[src/rtl/cpu_speed_ctrl.sv]
// cpu_speed_ctrl: sequencer in front of the CPU clock mux.
// Debounces the speed switch, waits for an idle 68000 bus, then issues a
// single clean toggle of CPU_SPEED_SWITCH followed by a guard window so the
// mux's cross-domain handoff can complete before any further change.
module cpu_speed_ctrl #(
    parameter int   DEBOUNCE_CYCLES = 71000,
    parameter int   GUARD_CYCLES    = 16,
    parameter logic RESET_SPEED     = 1'b0
) (
    input  logic CLK,
    input  logic RESET,
    input  logic SW_IN,
    input  logic AS_n,
    output logic CPU_SPEED_SWITCH,
    output logic SWITCHING
);

    // One counter serves both the debounce and guard intervals, so it is
    // sized for the longer of the two (never narrower than one bit).
    localparam int MAX_CYCLES = (DEBOUNCE_CYCLES > GUARD_CYCLES) ? DEBOUNCE_CYCLES : GUARD_CYCLES;
    localparam int CNT_W      = (MAX_CYCLES > 1) ? $clog2(MAX_CYCLES) : 1;

    localparam logic [CNT_W-1:0] DEB_LAST   = CNT_W'(DEBOUNCE_CYCLES - 1);
    localparam logic [CNT_W-1:0] GUARD_LAST = CNT_W'(GUARD_CYCLES - 1);

    typedef enum logic [1:0] {
        IDLE     = 2'd0,
        DEBOUNCE = 2'd1,
        WAIT_BUS = 2'd2,
        GUARD    = 2'd3
    } state_t;

    state_t           state;
    logic [CNT_W-1:0] cnt;

    logic sw_meta;
    logic sw_s;
    logic as_meta;
    logic as_s;

    // Two-flop synchronizers for the mechanical switch and the address strobe;
    // the strobe resets to "bus idle" so nothing looks busy out of reset.
    always_ff @(posedge CLK or posedge RESET) begin
        if (RESET) begin
            sw_meta <= RESET_SPEED;
            sw_s    <= RESET_SPEED;
            as_meta <= 1'b1;
            as_s    <= 1'b1;
        end else begin
            sw_meta <= SW_IN;
            sw_s    <= sw_meta;
            as_meta <= AS_n;
            as_s    <= as_meta;
        end
    end

    // Request sequencer: debounce, wait for bus idle, commit one toggle, guard.
    always_ff @(posedge CLK or posedge RESET) begin
        if (RESET) begin
            state            <= IDLE;
            cnt              <= '0;
            CPU_SPEED_SWITCH <= RESET_SPEED;
            SWITCHING        <= 1'b0;
        end else begin
            case (state)
                IDLE: begin
                    if (sw_s != CPU_SPEED_SWITCH) begin
                        state <= DEBOUNCE;
                        cnt   <= '0;
                    end
                end

                DEBOUNCE: begin
                    if (sw_s == CPU_SPEED_SWITCH) begin
                        state <= IDLE;
                    end else if (cnt == DEB_LAST) begin
                        state <= WAIT_BUS;
                    end else begin
                        cnt <= cnt + CNT_W'(1);
                    end
                end

                WAIT_BUS: begin
                    if (sw_s == CPU_SPEED_SWITCH) begin
                        state <= IDLE;
                    end else if (as_s) begin
                        CPU_SPEED_SWITCH <= ~CPU_SPEED_SWITCH;
                        SWITCHING        <= 1'b1;
                        cnt              <= '0;
                        state            <= GUARD;
                    end
                end

                GUARD: begin
                    if (cnt == GUARD_LAST) begin
                        SWITCHING <= 1'b0;
                        state     <= IDLE;
                    end else begin
                        cnt <= cnt + CNT_W'(1);
                    end
                end

                default: begin
                    state <= IDLE;
                end
            endcase
        end
    end

endmodule

[config.mk]
export PLATFORM = asap7
export DESIGN_NAME = cpu_speed_ctrl
export DESIGN_NICKNAME = d
export VERILOG_FILES = /design/src/rtl/cpu_speed_ctrl.sv
export SDC_FILE = /design/constraint.sdc
export NUM_CORES = 1
export LEC_CHECK = 0
export ABC_AREA = 1
export BUFFER_PORTS_ARGS = -buffer_cell BUFx2_ASAP7_75t_R
export CAP_MARGIN = 20
export CORE_MARGIN = 1
export CORE_UTILIZATION = 50
export CORNER = TC
export DETAILED_ROUTE_END_ITERATION = 12
export PLACE_DENSITY = 0.68
export SLEW_MARGIN = 0
export SYNTH_ARGS = -nofsm -noshare
export SYNTH_HDL_FRONTEND = slang
export SYNTH_SLANG_ARGS = --single-unit
[constraint.sdc]
# times in ps, capacitances in fF
create_clock -name CLK -period 330 [get_ports CLK]
set_clock_uncertainty 15 [all_clocks]
set_input_delay 0 -clock CLK [delete_from_list [all_inputs] [get_ports CLK]]
set_output_delay 0 -clock CLK [all_outputs]
set_load 10 [all_outputs]
Word-level counts from Yosys, hierarchy flattened --
Index checks and enable logic that the tools add are counted.
Storage, ports and cells: flip-flop bits (word level) 25, output and inout port bits 2
Cells by class: add/subtract/negate cells 1, equal/unequal tests 16, mux-type cells 18, bitwise logic cells 2, reduce and logical (&&, ||, !) cells 6
Operators by type and width (number):
- two-way mux 17 bit | 6
- one-hot mux 17 bit (4 select lines) | 1
- adder 17 x 1 -> 17 bit (second input constant) | 1
- == test 17 bit (second input constant) | 1
- == test 17 x 4 -> 1 bit (second input constant) | 1
- != test 2 bit (second input constant) | 7
- two-way mux 2 bit | 6
- one-hot mux 2 bit (4 select lines) | 1
- AND reduction 4 bit | 2
- != test 3 bit (second input constant) | 2
- AND reduction 6 bit | 1
- == test 2 bit (second input constant) | 2
- two-way mux 1 bit | 3
- AND reduction 3 bit | 1
- == test 2 x 1 -> 1 bit (second input constant) | 1
- zero test 2 bit | 1
- inverter 1 bit | 2
- one-hot mux 1 bit (2 select lines) | 1
- nonzero test 2 bit | 1
- == test 1 bit | 1
- != test 1 bit | 1

Depth between registers and ports, before layout --
Gate-level depths: netlist (run 1).
depth after elaboration 4, mapped depth 9, mapped depth without buffers 9

Worst setup path before layout (run 1) --
Ideal clock, no wire load.
path type reg2reg, from register cnt[0], to register cnt[14], setup time 26.5 ps, arrival time 261.4 ps, required time 288.5 ps, setup slack 27.0 ps, cell stages (with the launch flop) 9, clock period less this slack 303.0 ps, path through DFFASRHQNx1 -> NOR2x2 -> NAND2x2 -> NOR2x2 -> NAND2x1 -> NOR2x1 -> NAND2x1 -> XOR2x2 -> OAI21x1
Between the ends: longest elaborated chain between the ends 4
RTL lines:
- from (decl) | RTL line 34 | logic [CNT_W-1:0] cnt;
- from (signal assigned) | RTL line 79 | cnt <= cnt + CNT_W'(1);
- from (signal assigned) | RTL line 99 | cnt <= cnt + CNT_W'(1);
- adder 17 x 1 -> 17 bit | RTL line 79, 99
- two-way mux 17 bit | RTL line 76 | end else if (cnt == DEB_LAST) begin
- two-way mux 17 bit | RTL line 74 | if (sw_s == CPU_SPEED_SWITCH) begin
- one-hot mux 17 bit (4 select lines) | RTL line 65 | case (state)
Several ways; a longest one is shown, not always the timed one. The select of a mux whose other input is x is not followed. A chain may end at the register's enable or synchronous reset.

Worst setup path in the final report (run 1) --
from register cnt[3], to register cnt[12]
Same word-level chain as after synthesis.

==> results of run 1 <==
[tightest hold or removal path, cell delays in order]
cell	delay [ps]
BUFx2	15
BUFx2	17
BUFx2	17
BUFx2	17
INVx1	12
BUFx2	35
[synth_stat cells, types with 2 or more instances]
cell	number	area (um^2)
AOI21x1	5	0.583
AO21x1	11	0.962
INVx1	29	1.27
BUFx2	2	0.146
OR2x2	2	0.175
OA21x2	3	0.306
BUFx3	3	0.262
AND3x1	7	0.612
INVx2	3	0.175
BUFx6f	3	0.437
AND2x2	5	0.437
NOR3x1	7	1.12
XOR2x2	7	1.12
NAND2x2	3	0.437
NAND3x1	3	0.481
DFFASRHQNx1	25	9.48
OR3x1	4	0.350
NOR2x2	3	0.437
NAND2x1	25	2.19
NOR2x1	23	2.01
OAI21x1	42	4.90
BUFx12f	2	0.525
[per-stage QoR]
step	power, mW	cells
2_1_floorplan	0.308	247
3_3_place_gp	0.318	316
3_5_place_dp	0.317	316
4_1_cts	0.369	334
5_1_grt	0.381	334
6_report	0.368	334
[cells by family (layout without fill, tap and decap cells)]
family          after synthesis  in the layout  share of synthesized area (%)
simple gates                 84             84                           29.6
compound gates               62             62                           23.6
buf+inv                      43             74                           9.92
flops                        25             25                           32.4
xor+xnor                      8              8                           4.39
other cells                   1             25                          0.150
[area by class of cell]
type	instances	area share [%]
Tap cell	56	4.80
Multi-Input combinational cell	154	49.5
Sequential cell	25	27.9
Timing Repair Buffer	37	8.88
Clock buffer	4	1.24
Inverter	33	4.50
Tie cell	25	3.22
[flip-flops by register name, indices dropped and copies added, names as in the netlist]
name,count
as_meta,1
sw_s,1
state,2
cnt,17
CPU_SPEED_SWITCH,1
sw_meta,1
SWITCHING,1
as_s,1
[path summary, 6_finish.rpt]
check,end,cells after the start,slack (ps),start
min in group CLK,as_meta,6,9,AS_n
worst max-delay path,cnt[12],8,19,cnt[3]
worst min-delay path,CPU_SPEED_SWITCH,6,7,RESET
max in group asynchronous,as_s,6,251,RESET
worst max register to register,cnt[12],8,19,cnt[3]
worst min register to register,as_s,1,31,as_meta
[per-layer routing]
| metal | global-route usage [%] | vias to the layer above | share of wire, % |
|---|---|---|---|
| M1 | - | 795 | - |
| M2 | 17.5 | 1104 | 40 |
| M3 | 15.4 | 81 | 51 |
| M4 | 1.22 | 8 | 6.9 |
| M5 | 1.61 | 0 | 1.4 |
| M6 | 0 | 0 | 0 |
| M7 | 0 | - | 0 |
[power groups by stage]
stage,sequential (mW),combinational [mW],clock (mW)
final,0.0912,0.226,0.0509
after global routing,0.0923,0.236,0.0528
after floorplan,0.0954,0.212,0
after detailed placement,0.0938,0.223,0
after CTS,0.0913,0.227,0.0515
after global placement,0.0940,0.224,0
[repair_timing]
item / CTS / global route
hold endpoints to repair: 12 / 0
hold buffers: 14 / 0
setup endpoints to repair: 0 / 0
resized for setup: 0 / 0
setup buffers: 0 / 0
==> results.md, run 1 <==
- Fin util: 59.1%
- M2 WL: 200 um
- Core Region: 57.6 um^2
- Yosys warns: 1
- Ys flop type: DFFASRHQNx1
- Rows: 28
- I/O pin cnt: 6
- Die Wd: 9.65 um
- Depth of the CTS H-tree: 1
- Critical-path cell list: NOR2x1, NAND2x2, INVx4, NAND2x2, NOR2x2, AOI21x1, NAND2x2, OAI21x1
- Via count: 1988
- Cell Area, Placed: 32.6 um^2
- Initial DRT Pass Iterations: 3
- Reg power frac: 24.8%
- Pins Over Slew Limit: 0
- Crit path max fanout: 16
- Antenna viol nets, final: 0
- WHS: 7.17 ps
- Slowest stage delay, CP: 78 ps
- Max Cap Viol: 0
- Critical Path RT: 346 ps
- Status: finished clean
- Layout cell share with drive strength beyond 1: 25.2%
- Layout net count: 283
- Final worst slack: 19.4 ps
- Worst setup path category: reg -> reg
- Most common cell after layout, fill and taps aside: OAI21x1
- Ant diodes: 0
- Combinational power share: 61.4%
- Clock transition at the registers of the reported paths: 48 ps
- Slew Limit Headroom: 66.2%
- Crit path time final: 311 ps
- Post-Place Setup Slack: 27.5 ps
- GPL Wtd Cong: 0.520
- Area Growth Syn to Fin: 16.3%
- Synthesized cell area: 29.2 um^2
- Starting Density: 50.8%
- Register area share after synthesis: 32.4%
- CTS tree: built
- Hold WC Path Type: in -> async
- IO buf count: 5
- Fin crit share: 94.1%
- Slew @ Worst Pin: 108 ps
- Vias in the first global route: 1935
- Arrival time worst endpoint: 327 ps
- VDD IR max: 0.00301 V
- Tot GR Track Use: 7.41%
- # clock sinks: 25
- Static leakage: 26.1 nW
- Die area: 93.1 um^2
- First-pass GRT wire length: 869 um
- Die height: 9.65 um
- Post-DR vias/cell: 5.95
- CP delay by family, top: simple AND/OR/NAND/NOR gates
- Critical path startpoint category: flip-flop
- Internal cell power: 0.171 mW
- Number of DRC markers in iteration 0: 21
- RSZ-0062 raised after global routing: false
- Largest net degree at the start of global routing: 18
- M3 Wirelength: 254 um
- # setup viols final: 0
- Most frequent cells in the layout: 42 x OAI21x1, 29 x INVx1, 25 x DFFASRHQNx1, 25 x TIEHIx1, 25 x NAND2x1
- #FFs+latches synth: 25
- Layout fillers: 350
- Fmax: 3.22 GHz
- Synth Area per Inst: 0.131 um^2
- Final WL: 496 um
- Netlist cell types: 28
- Clk Latency, worst-skew pair: 52 ps
- Net Switching: 0.197 mW
- Crit path capture type: flip-flop
- Sw frac: 53.6%
- Pwr/cell area: 10800 nW/um^2
- Critical-path top delay cell: DFFASRHQNx1
- CP bufs+invs: 1
- Root buffer cell: BUFx2
- Routed wire per std cell: 1.49 um
- Total CTS buffers: 3
- DR DRC count: 0
- Post-Synthesis Cells: 223
- Seq. cell area: 9.48 um^2
- WL M4: 34 um
- Top cell by count, worst path: NAND2x2
- HPWL Detailed: 379 um
- Design area: 34.0 um^2
- Grt total ovfl: 0
- Fraction of registers with async set/reset: 100%
- Final setup TNS: 0 ps
- CTS Buffer Depth: 2
- Fin. Hold Viols: 0
- Multi-input gate area: 16.8 um^2
- Clock Power Share: 13.8%
Note: power is estimated with default switching activity, not from simulation.
==> run 2: changes to the inputs <==
--- a/config.mk
+++ b/config.mk
@@ -12,6 +12,7 @@
 export CORE_UTILIZATION = 50
 export CORNER = TC
 export DETAILED_ROUTE_END_ITERATION = 12
+export MAX_ROUTING_LAYER = M5
 export PLACE_DENSITY = 0.68
 export SLEW_MARGIN = 0
 export SYNTH_ARGS = -nofsm -noshare
==> run 2 against run 1 <==
- clock power increased by 2%
- die area unchanged
- worst hold slack got worse by 2.6 ps
- non-clock buffer count increased by 1
- global-route usage increased by 2.3 points
- cell area increased by 0.26%
- flip-flop and latch count unchanged
- count of clock-buffer cells in the layout unchanged
- utilization increased by 0.15 points
- first-iteration DRC count unchanged
- maximum frequency decreased by 1.2%
- critical endpoint is now cnt[15]
==> results.md, run 2 (same netlist as run 1, synthesis figures left out) <==
- Status: finished clean
- Vias in the first global route: 1879
- Core Region: 57.6 um^2
- WHS: 4.56 ps
- # clock sinks: 25
- Post-DR vias/cell: 5.85
- Crit path max fanout: 16
- Grt total ovfl: 0
- Number of DRC markers in iteration 0: 21
- Depth of the CTS H-tree: 1
- VDD IR max: 0.00349 V
- CP bufs+invs: 1
- Final WL: 509 um
- Fin crit share: 95.2%
- Slew @ Worst Pin: 112 ps
- Crit path time final: 314 ps
- Hold WC Path Type: in -> async
- Slowest stage delay, CP: 78 ps
- Rows: 28
- IO buf count: 5
- Total CTS buffers: 3
- Critical-path top delay cell: DFFASRHQNx1
- Critical path startpoint category: flip-flop
- Worst setup path category: reg -> reg
- Critical Path RT: 347 ps
- Pwr/cell area: 10900 nW/um^2
- DR DRC count: 0
- I/O pin cnt: 6
- Top flop regs: cnt x17, state x2
- Starting Density: 50.8%
- HPWL Detailed: 389 um
- Via count: 1960
- Arrival time worst endpoint: 332 ps
- Layout fillers: 357
- Die area: 93.1 um^2
- M2 WL: 204 um
- CTS resizes: 0
- Seq. cell area: 9.48 um^2
- Root buffer cell: BUFx2
- CP startpoint: cnt[3]
- Post-CTS Hold Buffers: 14
- # setup viols final: 0
- Antenna viol nets, final: 0
- Max Cap Viol: 0
- RSZ-0062 raised after global routing: false
- Crit path capture type: flip-flop
- Most common cell after layout, fill and taps aside: OAI21x1
- Initial DRT Pass Iterations: 3
- Pins Over Slew Limit: 0
- Most frequent cells in the layout: 42 x OAI21x1, 29 x INVx1, 25 x DFFASRHQNx1, 25 x TIEHIx1, 25 x NAND2x1
- Die Wd: 9.65 um
- First-pass GRT wire length: 850 um
- Clock transition at the registers of the reported paths: 48 ps
- Tot GR Track Use: 9.69%
- CTS Buffer Depth: 2
- CTS tree: built
- Top cell by count, worst path: NAND2x2
- Critical-path cell list: NOR2x1, NAND2x2, INVx4, NAND2x2, NOR2x2, AOI21x1, NAND2x2, OAI21x1
- WL M4: 27 um
- Layout cell share with drive strength beyond 1: 25.4%
- Layout net count: 284
- Largest net degree at the start of global routing: 18
- Max Used Layer: M5
- Reg with most FFs: cnt
- Ant diodes: 0
- Post CTS Setup Buffer Count: 0
- Clk Latency, worst-skew pair: 53 ps
- Routed wire per std cell: 1.52 um
- M3 Wirelength: 268 um
- Slew Limit Headroom: 65.1%
- CP delay by family, top: simple AND/OR/NAND/NOR gates
- GPL Wtd Cong: 0.593
- Fmax: 3.18 GHz
- Final setup TNS: 0 ps
- Multi-input gate area: 16.8 um^2
- Fin. Hold Viols: 0
- Max reg flops: 17
- Die height: 9.65 um
- Worst flop-to-flop path startpoint: cnt[3]
- Static leakage: 26.3 nW
- Area Growth Syn to Fin: 16.6%
## run 2: cell count changes in the layout (fill, tap and decap cells not counted), sizes merged
cell	change
BUF	+1
## run 2: path summary, 6_finish.rpt
check                                    to  depth (start not counted)  slack, ps
max reg2reg                         cnt[15]                          8         16
max                                 cnt[15]                          8         16
min                        CPU_SPEED_SWITCH                          6          5
max in group asynchronous           as_meta                          6        254
min reg2reg                            as_s                          1         30
min in group CLK                    sw_meta                          6          9
## run 2: through the flow
stage	cells	area [um^2]	setup slack [ps]	utilization, %	power (mW)
final	335	34.1	15.7	59.2	0.371
after global placement	317	32.6	28.3	56.7	0.318
after CTS	335	34.1	17.5	59.2	0.371
after detailed placement	317	32.6	26.2	56.7	0.318
after global routing	335	34.1	5.96	59.2	0.383
after floorplan	247	30.3	27.0	-	0.308
## run 2: layout make-up
type / count / share of cell area, %
multi-input combinational: 154 / 49.4
sequential: 25 / 27.8
timing repair buffer: 38 / 9.11
tap: 56 / 4.79
inverter: 33 / 4.49
tie: 25 / 3.21
clock buffer: 4 / 1.24
## run 2: worst reg2reg max path: cells and delay by family, from the launching register on
family | cells | stage delay (ps)
AOI/OAI and AO/OA | 2 | 49
and+or+nand+nor | 5 | 135
DFF | 1 | 78
buffers and inverters | 1 | 16
## run 2: routing by layer
| layer | vias to the layer above | track usage, % |
|---|---|---|
| M1 | 797 | - |
| M2 | 1104 | 16.9 |
| M3 | 51 | 16.0 |
| M4 | 8 | 1.36 |
| M5 | 0 | 1.75 |
| M6 | 0 | - |
| M7 | - | - |
## run 2: where the power goes
group / internal (mW) / leakage [nW] / switching, mW / total [mW]
clock: 0.0222 / 0.512 / 0.0295 / 0.0517
combinational: 0.0693 / 21.9 / 0.158 / 0.228
sequential: 0.0792 / 3.89 / 0.0120 / 0.0912
total: 0.171 / 26.3 / 0.200 / 0.371
